==> src/rtl/pipe_ctrl.sv <==
// Stall/flush controller for the 5-stage pipeline: sequences multi-cycle data-memory
// accesses, inserts load-use bubbles, squashes wrong-path fetches and freezes on halt.
//
// state    | meaning
// ---------+-------------------------------------------------------------
// RUN      | normal flow; memory-stall entry, load-use, branch and halt checks
// MEM_WAIT | data-memory access in flight; wcnt==0 marks the release cycle
// HALT     | machine frozen, only rst leaves
module pipe_ctrl #(
    parameter int MEM_LAT = 4,
    parameter int CNT_W   = 16
) (
    input  logic             clk,
    input  logic             rst,
    input  logic [3:0]       ID_rs,
    input  logic [3:0]       ID_rt,
    input  logic             ID_use_rs,
    input  logic             ID_use_rt,
    input  logic             ID_branch_taken,
    input  logic             EX_MemRead,
    input  logic [3:0]       EX_rd,
    input  logic             MEM_MemRead,
    input  logic             MEM_MemWrite,
    input  logic             WB_halt,
    output logic             pc_we,
    output logic             IF_ID_we,
    output logic             ID_EX_we,
    output logic             EX_MEM_we,
    output logic             MEM_WB_we,
    output logic             IF_ID_flush,
    output logic             ID_EX_flush,
    output logic             MEM_WB_flush,
    output logic             dmem_en,
    output logic             halted,
    output logic [CNT_W-1:0] stall_cnt
);

    typedef enum logic [1:0] {
        RUN      = 2'd0,
        MEM_WAIT = 2'd1,
        HALT     = 2'd2
    } stateT;

    localparam bit         MEM_STALLS = (MEM_LAT > 1);
    localparam logic [3:0] WAIT_INIT  = 4'(MEM_LAT > 1 ? MEM_LAT - 2 : 0);

    stateT            state, stateNext;
    logic [3:0]       wcnt, wcntNext;
    logic [CNT_W-1:0] stallCnt;
    logic             stallInc;
    logic             memOp;
    logic             hazard;
    logic             memStall;
    logic             normalCycle;

    assign memOp  = MEM_MemRead | MEM_MemWrite;
    assign hazard = EX_MemRead && (EX_rd != 4'd0) &&
                    ((ID_use_rs && (ID_rs == EX_rd)) || (ID_use_rt && (ID_rt == EX_rd)));

    always_comb begin
        stateNext    = state;
        wcntNext     = wcnt;
        stallInc     = 1'b0;
        memStall     = 1'b0;
        normalCycle  = 1'b0;
        pc_we        = 1'b1;
        IF_ID_we     = 1'b1;
        ID_EX_we     = 1'b1;
        EX_MEM_we    = 1'b1;
        MEM_WB_we    = 1'b1;
        IF_ID_flush  = 1'b0;
        ID_EX_flush  = 1'b0;
        MEM_WB_flush = 1'b0;
        dmem_en      = 1'b0;

        case (state)
            RUN: begin
                dmem_en = memOp;
                if (memOp && MEM_STALLS) begin
                    memStall  = 1'b1;
                    stateNext = MEM_WAIT;
                    wcntNext  = WAIT_INIT;
                end else begin
                    normalCycle = 1'b1;
                end
                // An older HLT already in WB wins over anything younger.
                if (WB_halt) stateNext = HALT;
            end
            MEM_WAIT: begin
                dmem_en = memOp;
                if (wcnt != 4'd0) begin
                    memStall = 1'b1;
                    wcntNext = wcnt - 4'd1;
                end else begin
                    normalCycle = 1'b1;
                    stateNext   = WB_halt ? HALT : RUN;
                end
            end
            HALT: begin
                pc_we     = 1'b0;
                IF_ID_we  = 1'b0;
                ID_EX_we  = 1'b0;
                EX_MEM_we = 1'b0;
                MEM_WB_we = 1'b0;
            end
            default: stateNext = RUN;
        endcase

        // Freeze everything upstream of MEM; WB receives a bubble each wait cycle.
        if (memStall) begin
            pc_we        = 1'b0;
            IF_ID_we     = 1'b0;
            ID_EX_we     = 1'b0;
            EX_MEM_we    = 1'b0;
            MEM_WB_flush = 1'b1;
            stallInc     = 1'b1;
        end

        if (normalCycle) begin
            if (hazard) begin
                pc_we       = 1'b0;
                IF_ID_we    = 1'b0;
                ID_EX_flush = 1'b1;
                stallInc    = 1'b1;
            end else if (ID_branch_taken) begin
                IF_ID_flush = 1'b1;
            end
        end

        if (rst) begin
            pc_we        = 1'b0;
            IF_ID_we     = 1'b0;
            ID_EX_we     = 1'b0;
            EX_MEM_we    = 1'b0;
            MEM_WB_we    = 1'b0;
            IF_ID_flush  = 1'b0;
            ID_EX_flush  = 1'b0;
            MEM_WB_flush = 1'b0;
            dmem_en      = 1'b0;
        end
    end

    always_ff @(posedge clk) begin
        if (rst) begin
            state    <= RUN;
            wcnt     <= 4'd0;
            stallCnt <= '0;
        end else begin
            state <= stateNext;
            wcnt  <= wcntNext;
            if (stallInc && (stallCnt != {CNT_W{1'b1}}))
                stallCnt <= stallCnt + CNT_W'(1);
        end
    end

    assign halted    = (state == HALT);
    assign stall_cnt = stallCnt;

endmodule

==> config.mk <==
export PLATFORM = ihp-sg13g2
export DESIGN_NAME = pipe_ctrl
export DESIGN_NICKNAME = d
export VERILOG_FILES = /design/src/rtl/pipe_ctrl.sv
export SDC_FILE = /design/constraint.sdc
export NUM_CORES = 1
export LEC_CHECK = 0
export ABC_AREA = 1
export BUFFER_PORTS_ARGS = -buffer_cell sg13g2_buf_2
export CORE_MARGIN = 35
export CORE_UTILIZATION = 40
export DETAILED_ROUTE_END_ITERATION = 6
export GPL_ROUTABILITY_DRIVEN = 1
export HOLD_SLACK_MARGIN = 0.05
export PLACE_DENSITY_LB_ADDON = 0.15
export SYNTH_ARGS = -nofsm -noshare
export SYNTH_HDL_FRONTEND = slang
export SYNTH_SLANG_ARGS = --single-unit
==> constraint.sdc <==
create_clock -name clk -period 2 [get_ports clk]
set_input_delay 0.1 -clock clk [delete_from_list [all_inputs] [get_ports clk]]
set_output_delay 0.1 -clock clk [all_outputs]
set_load 0.03 [all_outputs]
==> ihp-sg13g2_excerpts/config.mk <==
# Some lines of ihp-sg13g2/config.mk
# The design's config.mk overrides what is set with ?=.
export DONT_USE_CELLS += \
sg13g2_lgcp_1 \
sg13g2_sighold \
sg13g2_slgcp_1 \
sg13g2_dfrbp_2
export MIN_ROUTING_LAYER    ?= Metal2
export MAX_ROUTING_LAYER    ?= Metal5
==> ihp-sg13g2_excerpts/tech.lef <==
# Some lines of ihp-sg13g2/lef/sg13g2_tech.lef
LAYER Metal1
  TYPE ROUTING ;
  DIRECTION HORIZONTAL ;
  PITCH 0.42 ;
  WIDTH 0.16 ;
END Metal1
LAYER Metal2
  TYPE ROUTING ;
  DIRECTION VERTICAL ;
  PITCH 0.48 ;
  WIDTH 0.20 ;
END Metal2
LAYER Metal3
  TYPE ROUTING ;
  DIRECTION HORIZONTAL ;
  PITCH 0.42 ;
  WIDTH 0.20 ;
END Metal3
LAYER Metal4
  TYPE ROUTING ;
  DIRECTION VERTICAL ;
  PITCH 0.48 ;
  WIDTH 0.20 ;
END Metal4
LAYER Metal5
  TYPE ROUTING ;
  DIRECTION HORIZONTAL ;
  PITCH 0.42 ;
  WIDTH 0.20 ;
END Metal5
# Some lines of ihp-sg13g2/lef/sg13g2_stdcell.lef
SITE CoreSite
  CLASS CORE ;
  SIZE 0.48 BY 3.78 ;
END CoreSite
==> ihp-sg13g2_excerpts/setRC.tcl <==
# Some lines of ihp-sg13g2/setRC.tcl
# Resistance in kohm and capacitance in pF, per um of wire. Final timing uses extracted values instead.
set_layer_rc -layer Metal2 -resistance 2.53519E-03 -capacitance 1.69121E-04
set_layer_rc -layer Metal3 -resistance 1.54329E-03 -capacitance 1.82832E-04
set_layer_rc -layer Metal4 -resistance 6.31424E-04 -capacitance 1.66454E-04
set_layer_rc -layer Metal5 -resistance 6.84051E-04 -capacitance 8.57431E-05
set_wire_rc -signal -resistance 2.07259E-03 -capacitance 1.73072E-04
set_wire_rc -clock -resistance 2.48603E-03 -capacitance 1.44812E-04
==> ihp-sg13g2_excerpts/cells.lib <==
/* Excerpt of the cell library that the flow read, with its values unchanged. It holds, for a
   selection of cell families, the type with the most total area after synthesis of the first run.
   It also covers part of the worst setup path after synthesis of the first run. Delay tables are
   given for some arcs of that path, cut to the rows and columns near its slews and loads. Further
   tables are examples, with their first few index points only. Everything else is left out. */
/* ihp-sg13g2/lib/sg13g2_stdcell_typ_1p20V_25C.lib */
library (sg13g2_stdcell_typ_1p20V_25C) {
  delay_model : table_lookup;
  capacitive_load_unit (1,pf);
  leakage_power_unit : "1pW";
  time_unit : "1ns";
  voltage_unit : "1V";
  nom_temperature : 25;
  nom_voltage : 1.2;
  operating_conditions (sg13g2_stdcell_typ_1p20V_25C) {
    process : 1;
    temperature : 25;
    voltage : 1.2;
  }
  lu_table_template (TIMING_DELAY_7x7ds1) {
    variable_1 : input_net_transition;
    variable_2 : total_output_net_capacitance;
  }
  power_lut_template (passive_POWER_7x1ds1) {
    variable_1 : input_transition_time;
  }
  cell (sg13g2_buf_4) {
    area : 14.5152;
    pin (X) {
      direction : "output";
      function : "A";
      max_capacitance : 1.2;
      timing () {
        related_pin : "A";
        timing_sense : positive_unate;
        timing_type : combinational;
        cell_fall (TIMING_DELAY_7x7ds1) {
          index_1 ("0.0966, 0.174");
          index_2 ("0.001, 0.0936, 0.156");
          values ( \
            "0.0998451, 0.165055, 0.200625", \
            "0.124525, 0.191821, 0.227359" \
          );
        }
      }
    }
    pin (A) {
      direction : "input";
      capacitance : 0.00370215;
    }
  }
  cell (sg13g2_dfrbpq_1) {
    area : 48.9888;
    cell_leakage_power : 510.516;
    pin (Q) {
      direction : "output";
      function : "IQ";
      max_capacitance : 0.3;
      timing () {
        related_pin : "CLK";
        timing_sense : non_unate;
        timing_type : rising_edge;
        cell_rise (TIMING_DELAY_7x7ds1) {
          index_1 ("0.0186, 0.0966, 0.174");
          index_2 ("0.039, 0.0648");
          values ( \
            "0.264872, 0.336742", \
            "0.303134, 0.374646", \
            "0.328671, 0.400172" \
          );
        }
      }
    }
    pin (CLK) {
      direction : "input";
      capacitance : 0.00276968;
      internal_power () {
        rise_power (passive_POWER_7x1ds1) {
          index_1 ("0.0186, 0.0966");
          values ( \
            "0.0110468, 0.0106605" \
          );
        }
      }
    }
    pin (D) {
      direction : "input";
      capacitance : 0.00141962;
    }
    pin (RESET_B) {
      direction : "input";
      capacitance : 0.00508666;
    }
    ff (IQ,IQN) {
      clear : "RESET_B'";
      clocked_on : "CLK";
      next_state : "D";
    }
  }
  cell (sg13g2_nand2_2) {
    area : 10.8864;
    pin (Y) {
      direction : "output";
      function : "!(A*B)";
      max_capacitance : 0.6;
      timing () {
        related_pin : "A";
        timing_sense : negative_unate;
        timing_type : combinational;
        cell_fall (TIMING_DELAY_7x7ds1) {
          index_1 ("0.174, 0.3294");
          index_2 ("0.001, 0.0468, 0.078");
          values ( \
            "0.0604594, 0.205843, 0.277278", \
            "0.0763355, 0.262417, 0.345925" \
          );
        }
      }
    }
    pin (A) {
      direction : "input";
      capacitance : 0.00559162;
    }
    pin (B) {
      direction : "input";
      capacitance : 0.00571313;
    }
  }
  cell (sg13g2_nand3_1) {
    area : 9.072;
    cell_leakage_power : 87.1848;
    pin (Y) {
      direction : "output";
      function : "!(A*B*C)";
      max_capacitance : 0.3;
    }
    pin (A) {
      direction : "input";
      capacitance : 0.00287977;
    }
    pin (B) {
      direction : "input";
      capacitance : 0.00300949;
    }
    pin (C) {
      direction : "input";
      capacitance : 0.00297917;
    }
  }
  cell (sg13g2_nor2_1) {
    area : 7.2576;
    cell_leakage_power : 82.9235;
    pin (Y) {
      direction : "output";
      function : "!(A+B)";
      max_capacitance : 0.3;
    }
    pin (A) {
      direction : "input";
      capacitance : 0.00304068;
    }
    pin (B) {
      direction : "input";
      capacitance : 0.00291906;
    }
  }
  cell (sg13g2_nor3_2) {
    area : 16.3296;
    pin (Y) {
      direction : "output";
      function : "!(A+B+C)";
      max_capacitance : 0.6;
      timing () {
        related_pin : "C";
        timing_sense : negative_unate;
        timing_type : combinational;
        cell_rise (TIMING_DELAY_7x7ds1) {
          index_1 ("0.0186, 0.0966, 0.174, 0.3294");
          index_2 ("0.001, 0.0468");
          values ( \
            "0.0462979, 0.253526", \
            "0.0695274, 0.282839", \
            "0.0837911, 0.313448", \
            "0.103388, 0.372808" \
          );
        }
      }
    }
    pin (A) {
      direction : "input";
      capacitance : 0.00575969;
    }
    pin (B) {
      direction : "input";
      capacitance : 0.0057518;
    }
    pin (C) {
      direction : "input";
      capacitance : 0.00557185;
    }
  }
  cell (sg13g2_xnor2_1) {
    area : 14.5152;
    cell_leakage_power : 194.767;
    pin (Y) {
      direction : "output";
      function : "!(A^B)";
      max_capacitance : 0.3;
    }
    pin (A) {
      direction : "input";
      capacitance : 0.00562179;
    }
    pin (B) {
      direction : "input";
      capacitance : 0.00508831;
    }
  }
}
Yosys cells after proc, flatten, opt, wreduce, memory -nomap -nowiden
Cells that the tools add are included.
Widths: inputs -> output; s select.

cells by class
  multiplexer cells = 34
  reductions and logical operators = 13
  add/subtract/negate cells = 2
  equal/unequal tests = 9
  bitwise gates (word level) = 2

operators by type and width
  kind                   number
  $mux 1                 24
  $add 16x1->16 const B  1
  $ne 16x16->1 const B   1
  $eq 4x4->1             2
  $mux 2                 4
  $mux 4                 2
  $pmux 4 s2             1
  $reduce_bool 4->1      2
  $ne 2x2->1 const B     3
  $pmux 2 s3             1
  $reduce_and 3->1       2
  $logic_and 1x1->1      5
  $pmux 1 s2             2
  $sub 4x1->4 const B    1
  $ne 3x3->1 const B     1
  $eq 2x1->1 const B     1
  $eq 2x2->1 const B     1
  $logic_not 2->1        1
  $reduce_bool 2->1      1
  $reduce_or 2->1        1
  $logic_or 1x1->1       1
  $not 1->1              1
  $or 1x1->1             1

word-level totals
  flip-flop bits (word level) = 22
  logic and storage cells = 63
  output and inout bits = 26

Logic depth before layout (Yosys ltp)
Gate-level depths: netlist of the first run.

  word-level depth = 7
  gate-level depth with buffers = 12

Least setup slack after synthesis of the first run
Ideal clock, no wire load.

  path type = flip-flop to flip-flop
  from = register stallCnt[0] (netlist: stall_cnt[0])
  to = register stallCnt[0] (netlist: stall_cnt[0])
  stages on the path, launching flop included = 12
  setup time = 0.120 ns
  clock period less this slack = 1.784 ns
  buffers on the path = 1
  required time = 1.880 ns
  data arrival time = 1.664 ns
  path slack = 0.216 ns
  cells stage by stage = dfrbpq_1 -> nand2_2 -> nor3_2 -> nand4_1 -> nor3_2 -> nand4_1 -> nor3_2 -> nand3_1 -> buf_4 -> nand3_1 -> nand2_1 -> nor2_1

between the ends
  cells in the longest elaborated chain, start to end = 2
  elaborated cells between the ends (all ways) = 3

ends and longest elaborated chain
  what                                                   line  RTL
  start, declared                                        49    logic [CNT_W-1:0] stallCnt;
  start signal, assigned                                 152   stallCnt <= stallCnt + CNT_W'(1);
  branches (longest 2 deep; another with $add 16x1->16)  --

Parallel ways; which one is timed is not known.
A chain may end at the register's enable or synchronous reset.

Worst setup path in the final report of the first run
  from = register stallCnt[1] (netlist: stall_cnt[1])
  to = register stallCnt[12] (netlist: stall_cnt[12])

The elaborated chain is that of the path after synthesis.

The excerpt's cells in the synthesized netlist of the first run
instances and area
  cell              number  area (sq um)
  dfrbpq_1          22      1077.8
  nor2_1            31      225.0
  nand3_1           23      208.7
  xnor2_1           12      174.2
  nor3_2            3       49.0
  nand2_2           3       32.7
  buf_4             1       14.5
  other types (19)  92      763.7
  total             187     2545.5

Slew, load and delay along the worst setup path after synthesis of the first run
Ideal clock, no wire load.

start of the path
  path type = flip-flop to flip-flop
  clock arrival at the launching flip-flop = 0.0000 ns

arc by arc
  cell      arc     edge in and out  input slew (ns)  output load (pF)  cell delay (ns)  arrival at the output (ns)
  dfrbpq_1  CLK->Q  rise->rise       0.0000           0.0475            0.2794           0.2794
  nand2_2   A->Y    rise->fall       0.1995           0.0136            0.1050           0.3843
  nor3_2    C->Y    fall->rise       0.0808           0.0132            0.1214           0.5057
  nand4_1   A->Y    rise->fall       0.1253           0.0136            0.1982           0.7039
  nor3_2    C->Y    fall->rise       0.1960           0.0161            0.1643           0.8682
  nand4_1   A->Y    rise->fall       0.1573           0.0133            0.2065           1.0746
  nor3_2    C->Y    fall->rise       0.1947           0.0123            0.1443           1.2190
  nand3_1   A->Y    rise->fall       0.1354           0.0149            0.1752           1.3942
  buf_4     A->X    fall->fall       0.1573           0.0284            0.1390           1.5332
  nand3_1   A->Y    fall->rise       0.0412           0.0029            0.0384           1.5716
  nand2_1   A->Y    rise->fall       0.0543           0.0028            0.0490           1.6207
  nor2_1    B->Y    fall->rise       0.0357           0.0014            0.0429           1.6636

end of the path
  data arrival time = 1.6636 ns
  required time = 1.8797 ns
  path slack = 0.2161 ns

==> qor.yml, run 1 <==
synthSimpleGateAreaFrac_pct: 33.6
status: "finished, final reports clean"
grt_antenna_before_repair: 0
period_needed_ns: 1.82
cts_buffers: 5
tritoncts: "built"
critical_path_buf_inv_count: 2
whs_ns: 0.0826
num_antenna_cells: 0
startpoint_type: "flop"
dp_cells: 256
yosysTopAreaCell: "dfrbpq_1"
r2r-start: "stall_cnt[1]$_SDFFE_PP0P_"
wl_metal2_mm: 3.50
powerDensity_mw_per_mm2: 340
grt_pass1_vias: 1386
setup_viol: 0
reg2reg_depth: 11
cp.arrival_ns: 1.89
place_hpwl_mm: 4.98
muxShareOfSynthArea_pct: 0
vdd_ir_drop_max_mv: 3.43
drt-total-wl_mm: 5.83
grt_start_max_net_pins: 9
path_max_fanout: 4
ys_types: 26
cpPeakStageDelay_ns: 0.23
path_cells: "nand2_2 -> nor3_2 -> nand4_1 -> nor3_2 -> nand4_1 -> nor3_2 -> nand3_1 -> buf_1 -> buf_1 -> nand3_1 -> a21oi_1"
syn_avg_cell_area_um2: 13.6
slowest_stage: "nand4_1"
leakage_nw: 180
clockBufferDepth: 2
cap_violations: 0
syn_area_mm2: 0.00255
path_common_cell: "nor3_2"
maxSlewHeadroom_pct: 91.6
die_area_mm2: 0.0224
num_vias: 1344
yosys_warnings: 1
stdcell_count: 268
io_buffers: 46
fin_crit_sh_pct: 91.0
taps: 0
synthCells: 187
fillers: 401
place_congestion: 0.504
final_nets: 289
wl_metal3_mm: 2.25
path_class: "reg2reg"
crit_path_end_kind: "flop"
initial_core_util_pct: 42.3
die_h_um: 150
hold_viol: 0
slew_viol_final: 0
seq_area_frac_synth_pct: 42.3
dr_wl_metal4_um: 84
grt_overflow: 0
grt_pass1_wl_mm: 8.76
synth_comb_area_leader: "simple AND/OR/NAND/NOR gates"
route.detailed.drc: 0
wire_per_inst_um: 21.8
cts.hold.buffers_added: 0
hold_depth: 2
finalSetupTns_ns: 0
drv_fanout: 0
die_w_um: 150
core_area_mm2: 0.00602
r2r_end: "stall_cnt[12]$_SDFFE_PP0P_"
clkSinkCount: 22
pin_count: 47
holdCritPathClass: "in2reg"
yosys-top-cells-area: "dfrbpq_1 42%, nor2_1 8.8%, nand3_1 8.2%"
holdPathEnd: "state[1]$_SDFFE_PP0P_"
worstMarginPinSlew_ns: 0.211
drive_gt1_share_pct: 23.1
synth_compound_area_share_pct: 8.76
fmax_mhz: 550
synthXorXnorAreaFrac_pct: 8.55
synth.ff_latch_count: 22
clock_latency_ns: 0.19
htreeDepth: 2
skew_ns: 0.00369
viasPerCell: 5.01
required_ns: 2.07
synth_top_cell_area_share_pct: 42.3
rows: 20
grt_usage_pct: 3.53
drt_pass1_iterations: 4
cp_top_family: "simple AND/OR/NAND/NOR gates"
ant_nets: 0
r2r_slack_ns: 0.18
min-delay-start: "rst"
dr.first_iter.drc_count: 85
cts_root_buf: "buf_4"
path_clk_slew_ns: 0.05
top_layer: "Metal4"
area_growth_pct: 27.6
-- stage by stage --
step	utilization [%]	instance area [um2]	power [mW]	setup WS, ns
after floorplan	-	2700	0.836	0.216
after global placement	51.8	3120	0.923	0.191
after detailed placement	51.8	3120	0.924	0.120
after CTS	53.2	3200	1.12	0.114
after global routing	53.9	3250	1.16	-0.000619
final	53.9	3250	1.10	0.181
-- report_power, final --
part	switching [mW]	internal, mW
Clock	0.0958	0.0951
Sequential	0.0270	0.645
Combinational	0.152	0.0896
-- area by class of cell --
cell class | count | area (um2) | area share, %
clock buffers | 5 | 72.6 | 2.23
clock inverters | 2 | 10.9 | 0.335
inverters | 20 | 111 | 3.41
multi-input cells | 138 | 1300 | 40.0
flip-flops and latches | 22 | 1080 | 33.2
tie cells | 22 | 160 | 4.92
repair buffers | 59 | 515 | 15.9
-- what timing repair did --
item,in CTS,in global routing
setup buffers,0,5
hold endpoints to repair,0,0
endpoints found under the setup margin,0,8
gates resized for setup,0,4
-- cells in the mapped netlist, drive strengths merged --
cell,instances
nand3,23
and2,1
nor3,7
xor2,3
nor2,31
a21oi,12
o21ai,9
nor4,1
a22oi,3
tiehi,1
xnor2,12
and3,1
nor2b,4
inv,20
nand4,3
or4,1
nand2,23
and4,1
nand2b,3
dfrbpq,22
buf,6
-- cells by family (layout without fill, tap and decap cells) --
family	after synthesis	after routing
simple gates	99	99
buf+inv	26	86
compound gates	24	24
flops	22	22
xor+xnor	15	15
other cells	1	22
-- sequential cells by signal (all words and copies together) (netlist names) --
register	flops
stall_cnt	16
wcnt	4
state	2
-- worst max path at each step --
stage / cells after the start / startpoint / end
floorplan: 11 / stall_cnt[0]$_SDFFE_PP0P_ / stall_cnt[0]$_SDFFE_PP0P_
finish: 11 / stall_cnt[1]$_SDFFE_PP0P_ / stall_cnt[12]$_SDFFE_PP0P_
global route: 11 / stall_cnt[1]$_SDFFE_PP0P_ / stall_cnt[10]$_SDFFE_PP0P_
CTS: 11 / stall_cnt[0]$_SDFFE_PP0P_ / stall_cnt[7]$_SDFFE_PP0P_
detailed placement: 12 / stall_cnt[0]$_SDFFE_PP0P_ / stall_cnt[1]$_SDFFE_PP0P_
global placement: 11 / stall_cnt[0]$_SDFFE_PP0P_ / stall_cnt[7]$_SDFFE_PP0P_
-- layout by cell type (no fill, tap or decap), drive strengths merged, types with 3 or more instances in the layout --
master   n
nand3   23
inv     22
nand4    3
nor3     7
tiehi   22
nor2b    4
o21ai    9
xnor2   12
xor2     3
dfrbpq  22
nand2   23
buf     64
nand2b   3
nor2    31
a22oi    3
a21oi   12
-- layer usage --
metal,up-vias,GRT usage (%)
Metal5,-,0
Metal4,0,0
Metal3,16,5.22
Metal2,559,9.33
Metal1,769,-
No activity file was read; power rests on OpenSTA's default activity.
==> inputs of run 2 (changes only) <==
Settings changed: ABC_AREA 1 to unset.
==> run 2 against run 1 <==
  * Via count rose by 3.9%
  * Total power fell by 14%
  * Non-clock buffer count fell by 1
  * Largest cell class unchanged
  * First-iteration DRC count did not move
  * Critical path type unchanged
  * Sequential power fell by 7.9%
  * Clock-buffer cell count did not move
  * Die area rose by 2.2%
  * Utilization fell by 0.54 points
  * Clock skew fell by 0.0018 ns
==> qor.yml, run 2 <==
status: "finished, final reports clean"  # unchanged
io_buffers: 46  # unchanged
multi_input_area_mm2: 0.00138  # was 0.00130 mm2
largest_reg_flops: 16  # unchanged
grt_start_max_net_pins: 9  # unchanged
leakage_nw: 189  # was 180 nW
combPwrFrac_pct: 14.4  # was 21.8%
dr.first_iter.drc_count: 85  # unchanged
cp_top_family: "compound AO/OA/AOI/OAI gates"  # was simple AND/OR/NAND/NOR gates
drv_fanout: 0  # unchanged
grt_pass1_wl_mm: 9.19  # was 8.76 mm
synthTopCellsByCount: "22 x dfrbpq_1, 16 x nor2_1, 15 x o21ai_1, 13 x inv_1, 12 x nor4_1"  # was 31 x nor2_1, 23 x nand3_1, 22 x dfrbpq_1, 20 x nand2_1, 19 x inv_1
period_needed_ns: 1.47  # was 1.82 ns
dpl-instance-area_mm2: 0.00319  # was 0.00312 mm2
num_antenna_cells: 0  # unchanged
synth.ff_latch_count: 22  # unchanged
viasPerCell: 5.52  # was 5.01
path_clk_slew_ns: 0.04  # was 0.05 ns
dp_cells: 246  # was 256
cpPeakStageDelay_ns: 0.23  # about the same
place_congestion: 0.521  # was 0.504
cts_buffers: 5  # unchanged
syn_avg_cell_area_um2: 14.8  # was 13.6 um2
taps: 0  # unchanged
drt_pass1_iterations: 4  # unchanged
htreeDepth: 2  # unchanged
final_nets: 274  # was 289
num_vias: 1396  # was 1344
crit_path_end_kind: "flop"  # unchanged
route.detailed.drc: 0  # unchanged
pin_count: 47  # unchanged
fmax_mhz: 681  # was 550 MHz
pre_cts_ws_ns: 0.502  # was 0.120 ns
whs_ns: 0.0880  # was 0.0826 ns
syn_area_mm2: 0.00265  # was 0.00255 mm2
yosys-top-cells-area: "dfrbpq_1 41%, mux2_1 5.5%, o21ai_1 5.1%"  # was dfrbpq_1 42%, nor2_1 8.8%, nand3_1 8.2%
post-cts-setup-buffer-count: 0  # unchanged
path_common_cell: "buf_1"  # was nor3_2
maxSlewHeadroom_pct: 87.0  # was 91.6%
wire_per_inst_um: 24.0  # was 21.8 um
clkSinkCount: 22  # unchanged
cap_violations: 0  # unchanged
clock_latency_ns: 0.19  # about the same
total_power_uw: 944  # was 1.10 mW
layout_common_cells: "46 x buf_2, 22 x dfrbpq_1, 22 x tiehi"  # was 48 x buf_2, 31 x nor2_1, 23 x nand3_1
grt_antenna_before_repair: 0  # unchanged
fin_crit_sh_pct: 73.5  # was 91.0%
seq_area_frac_synth_pct: 40.6  # was 42.3%
swShare_pct: 19.7  # was 24.9%
hold_viol: 0  # unchanged
cts.hold.buffers_added: 0  # unchanged
holdCritPathClass: "in2reg"  # unchanged
rsz0062_at_grt: "no"
powerDensity_mw_per_mm2: 288  # was 340 mW/mm2
die_w_um: 151  # was 150 um
synth_most_common_cell: "dfrbpq_1"  # was nor2_1
startpoint_type: "flop"  # unchanged
drive_gt1_share_pct: 21.7  # was 23.1%
clockBufferDepth: 2  # unchanged
p_clk_share_pct: 20.1  # was 17.3%
grt_pass1_vias: 1338  # was 1386
setup_slack_ns: 0.531  # was 0.181 ns
slew_viol_final: 0  # unchanged
synth_ff_type: "dfrbpq_1"  # unchanged
cts_resized: 0  # unchanged
ys_types: 31  # was 26
cts_root_buf: "buf_4"  # unchanged
critical_path_buf_inv_count: 2  # unchanged
place_hpwl_mm: 5.10  # was 4.98 mm
yosysTopAreaCell: "dfrbpq_1"  # unchanged
worstMarginPinSlew_ns: 0.327  # was 0.211 ns
finalSetupTns_ns: 0  # unchanged
layout_commonest_cell: "buf_2"  # unchanged
tritoncts: "built"  # unchanged
die_h_um: 151  # was 150 um
skew_ns: 0.00186  # was 0.00369 ns
fin_area_mm2: 0.00327  # was 0.00325 mm2
slowest_stage: "dfrbpq_1"  # was nand4_1
path_max_fanout: 7  # was 4
area_growth_pct: 23.4  # was 27.6%
intPower_uw: 758  # was 830 uW
initial_core_util_pct: 43.3  # was 42.3%
stdcell_count: 253  # was 268
p_sw_uw: 186  # was 274 uW
finish.utilization_pct: 53.4  # was 53.9%
ant_nets: 0  # unchanged
path_class: "reg2reg"  # unchanged
core_area_mm2: 0.00613  # was 0.00602 mm2
yosys_warnings: 1  # unchanged
setup_viol: 0  # unchanged
die_area_mm2: 0.0229  # was 0.0224 mm2
required_ns: 2.07  # about the same
path_cells: "nor4_1 -> a21oi_1 -> a221oi_1 -> buf_1 -> buf_1 -> nor3_1 -> mux2_1"  # was nand2_2 -> nor3_2 -> nand4_1 -> nor3_2 -> nand4_1 -> nor3_2 -> nand3_1 -> buf_1 -> buf_1 -> nand3_1 -> a21oi_1
vdd_ir_drop_max_mv: 1.30  # was 3.43 mV
pwr-share-seq_pct: 65.6  # was 60.8%
drt-total-wl_mm: 6.07  # was 5.83 mm
seq_area_mm2: 0.00108  # about the same
synth_top_cell_area_share_pct: 40.6  # was 42.3%
fillers: 368  # was 401
grt_overflow: 0  # unchanged
grt_usage_pct: 3.53  # about the same
rows: 20  # unchanged
synthCells: 179  # was 187
cp.arrival_ns: 1.54  # was 1.89 ns
run 2: cell types whose count changed after synthesis, sizes merged, moves of 6 or more:
cell / change
nand2: -16
mux2: +8
nand3: -17
xnor2: -12
or3: +7
nor2b: +6
inv: -7
buf: +6
o21ai: +6
nor2: -14
nor4: +12
run 2: path summary, 6_finish.rpt:
| check | end | startpoint | depth (start not counted) | slack (ns) |
|---|---|---|---|---|
| max | stall_cnt[0]$_SDFFE_PP0P_ | wcnt[0]$_SDFFE_PP0P_ | 7 | 0.53 |
| min | wcnt[0]$_SDFFE_PP0P_ | rst | 2 | 0.09 |
| max reg2reg | stall_cnt[0]$_SDFFE_PP0P_ | wcnt[0]$_SDFFE_PP0P_ | 7 | 0.53 |
| min reg2reg | wcnt[3]$_SDFFE_PP0P_ | wcnt[3]$_SDFFE_PP0P_ | 2 | 0.32 |
run 2: cell type report:
cell class              count  share of cell area, %
repair buffers             58                   15.4
clock inverters             2                  0.333
flip-flops and latches     22                   32.9
inverters                  13                   2.16
tie cells                  22                   4.88
clock buffers               5                   2.22
multi-input cells         131                   42.1
run 2: power groups by stage:
stage | Sequential (mW) | Combinational (mW) | Clock (mW)
2_1_floorplan | 0.628 | 0.0917 | 0
3_3_place_gp | 0.626 | 0.135 | 0
3_5_place_dp | 0.627 | 0.137 | 0
4_1_cts | 0.618 | 0.137 | 0.201
5_1_grt | 0.619 | 0.149 | 0.217
6_report | 0.619 | 0.136 | 0.189
run 2: routing by layer:
metal | vias up | global-route usage, % | wire length, um
Metal3 | 21 | 5.49 | 2540
Metal2 | 605 | 9.00 | 3450
Metal1 | 770 | - | -
Metal4 | 0 | 0 | 87
Metal5 | - | 0 | 0
run 2: cells by family (layout without fill, tap and decap cells):
family	after synthesis	count (layout)	share of synthesized area (%)
compound gates	29	29	10.6
flops	22	22	40.6
buf+inv	25	78	7.18
simple gates	86	86	31.5
xor+xnor	8	8	4.38
mux	8	8	5.47
other cells	1	22	0.274
==> inputs of run 3 (changes only) <==
Clock period 2 ns to 1.4 ns, I/O delays scaled along.
==> run 3 against run 2 <==
  * Cell count is 5.5% higher
  * Clock skew is 0.0025 ns higher
  * Critical path depth is 1 lower
  * First-iteration DRC count is 12% higher
  * Utilization is 2.2 points higher
  * Design area is 4.1% higher
  * Sequential power is 42% higher
  * Maximum frequency is 15% higher
  * Register-to-register slack worse by 0.40 ns
  * Via count is 2.4% higher
  * Die area stayed put
  * Hold slack better by 0.0023 ns
  * Largest power group unchanged
==> qor.yml, run 3 (same netlist as run 2, synthesis figures left out) <==
htreeDepth: 2  # unchanged
startpoint_type: "flop"  # unchanged
place_hpwl_mm: 5.19  # was 5.10 mm
grt_pass1_vias: 1484  # was 1338
drv_fanout: 0  # unchanged
slew_viol_final: 0  # unchanged
combPwrFrac_pct: 15.7  # was 14.4%
grt_antenna_before_repair: 0  # unchanged
layout_common_cells: "49 x buf_2, 22 x buf_1, 22 x dfrbpq_1, 22 x tiehi, 16 x nor2_1"  # was 46 x buf_2, 22 x dfrbpq_1, 22 x tiehi
grt_start_max_net_pins: 9  # unchanged
p_clk_share_pct: 20.3  # was 20.1%
io_buffers: 46  # unchanged
path_class: "reg2reg"  # unchanged
cts_root_buf: "buf_4"  # unchanged
hold_viol: 0  # unchanged
final_nets: 288  # was 274
maxSlewHeadroom_pct: 91.3  # was 87.0%
rsz0062_at_grt: "no"  # unchanged
finish.utilization_pct: 55.6  # was 53.4%
area_growth_pct: 28.5  # was 23.4%
cpPeakStageDelay_ns: 0.23  # about the same
skew_ns: 0.00435  # was 0.00186 ns
place_congestion: 0.522  # was 0.521
grt_usage_pct: 3.59  # was 3.53%
period_needed_ns: 1.27  # was 1.47 ns
path_cells: "nand4_1 -> buf_1 -> or3_2 -> nor2_2 -> nor4_1 -> mux2_1"  # was nor4_1 -> a21oi_1 -> a221oi_1 -> buf_1 -> buf_1 -> nor3_1 -> mux2_1
initial_core_util_pct: 43.3  # unchanged
num_vias: 1430  # was 1396
pwr-share-seq_pct: 64.0  # was 65.6%
holdCritPathClass: "in2reg"  # unchanged
largest_reg_flops: 16  # unchanged
fmax_mhz: 786  # was 681 MHz
cp_top_family: "simple AND/OR/NAND/NOR gates"  # was compound AO/OA/AOI/OAI gates
clock_latency_ns: 0.19  # about the same
crit_cells: 6  # was 7
cts.hold.buffers_added: 0  # unchanged
path_clk_slew_ns: 0.05  # was 0.04 ns
cts_buffers: 5  # unchanged
route.detailed.drc: 0  # unchanged
dr.first_iter.drc_count: 95  # was 85
ant_nets: 0  # unchanged
clkSinkCount: 22  # unchanged
layout_commonest_cell: "buf_2"  # unchanged
tritoncts: "built"  # unchanged
wire_per_inst_um: 23.2  # was 24.0 um
p_sw_uw: 278  # was 186 uW
status: "finished, final reports clean"  # unchanged
critical_path_buf_inv_count: 1  # was 2
core_area_mm2: 0.00613  # unchanged
setup_viol: 0  # unchanged
rows: 20  # unchanged
worstMarginPinSlew_ns: 0.218  # was 0.327 ns
cp.arrival_ns: 1.35  # was 1.54 ns
intPower_mw: 1.09  # was 758 uW
leakage_nw: 179  # was 189 nW
drt_pass1_iterations: 4  # unchanged
vdd_ir_drop_max_mv: 2.41  # was 1.30 mV
grt_pass1_wl_mm: 9.49  # was 9.19 mm
fin_crit_sh_pct: 90.9  # was 73.5%
reg2reg_depth: 6  # was 7
drive_gt1_share_pct: 22.5  # was 21.7%
swShare_pct: 20.3  # was 19.7%
taps: 0  # unchanged
finalSetupTns_ns: 0  # unchanged
drt-total-wl_mm: 6.20  # was 6.07 mm
die_area_mm2: 0.0229  # unchanged
clockBufferDepth: 2  # unchanged
required_ns: 1.48  # was 2.07 ns
die_h_um: 151  # unchanged
cap_violations: 0  # unchanged
num_antenna_cells: 0  # unchanged
crit_path_end_kind: "flop"  # unchanged
die_w_um: 151  # unchanged
hold_depth: 3  # was 2
viasPerCell: 5.36  # was 5.52
path_max_fanout: 8  # was 7
grt_overflow: 0  # unchanged
pin_count: 47  # unchanged
slowest_stage: "dfrbpq_1"  # unchanged
powerDensity_mw_per_mm2: 403  # was 288 mW/mm2
## run 3: cell types whose count changed in the layout (fill, tap and decap cells not counted)
| cell | delta |
|---|---|
| nor4_2 | +1 |
| buf_8 | +1 |
| buf_2 | +3 |
| nor4_1 | -1 |
| buf_1 | +10 |
## run 3: final cells by class
class | count | area, um2
clock buffers | 5 | 72.6
clock inverters | 2 | 10.9
flip-flops and latches | 22 | 1080
repair buffers | 72 | 628
fillers | 381 | 2730
tie cells | 22 | 160
inverters | 13 | 70.8
multi-input cells | 131 | 1390
## run 3: worst register-to-register path, stage delays in order (launching register included)
cell,delay (ns)
dfrbpq_1,0.23
nand4_1,0.20
buf_1,0.13
or3_2,0.19
nor2_2,0.16
nor4_1,0.10
mux2_1,0.15
## run 3: path summary, 6_finish.rpt
check,start,to,slack [ns]
worst max register to register,stall_cnt[5]$_SDFFE_PP0P_,stall_cnt[1]$_SDFFE_PP0P_,0.13
worst min register to register,wcnt[3]$_SDFFE_PP0P_,wcnt[3]$_SDFFE_PP0P_,0.33
worst min-delay path,WB_halt,state[1]$_SDFFE_PP0P_,0.09
worst max-delay path,stall_cnt[5]$_SDFFE_PP0P_,stall_cnt[1]$_SDFFE_PP0P_,0.13
## run 3: what timing repair did
| action | 4_1_cts | 5_1_grt |
|---|---|---|
| gates cloned | 0 | 0 |
| endpoints found under the setup margin | 3 | 6 |
| gates resized for setup | 0 | 2 |
| endpoints found under the hold margin | 0 | 0 |
| setup buffers | 1 | 2 |
| pin swaps | 0 | 1 |
## run 3: power groups by stage
stage               Clock (mW)  Combinational, mW  Sequential (mW)
global placement             0              0.211            0.889
floorplan                    0              0.131            0.897
global route             0.313              0.238            0.878
CTS                      0.288              0.217            0.877
finish                   0.279              0.216            0.878
detailed placement           0              0.215            0.889
## run 3: routing by layer
metal	track usage, %	part of all wire (%)	vias to the layer above	routed length, um
Metal1	-	-	795	-
Metal2	8.98	58	615	3590
Metal3	5.73	41	20	2550
Metal4	0	0.92	0	57
Metal5	0	0	-	0
## run 3: stage by stage
| stage | instance area, um2 | power, mW | setup WS (ns) | cells | hold WS, ns |
|---|---|---|---|---|---|
| 6_report | 3410 | 1.37 | 0.127 | 267 | 0.0903 |
| 4_1_cts | 3380 | 1.38 | 0.0697 | 265 | 0.0786 |
| 2_1_floorplan | 2810 | 1.03 | 0.103 | 200 | 0.195 |
| 3_3_place_gp | 3290 | 1.10 | 0.0789 | 257 | 0.275 |
| 3_5_place_dp | 3290 | 1.10 | 0.0173 | 257 | 0.289 |
| 5_1_grt | 3410 | 1.43 | 0.0154 | 267 | 0.0947 |
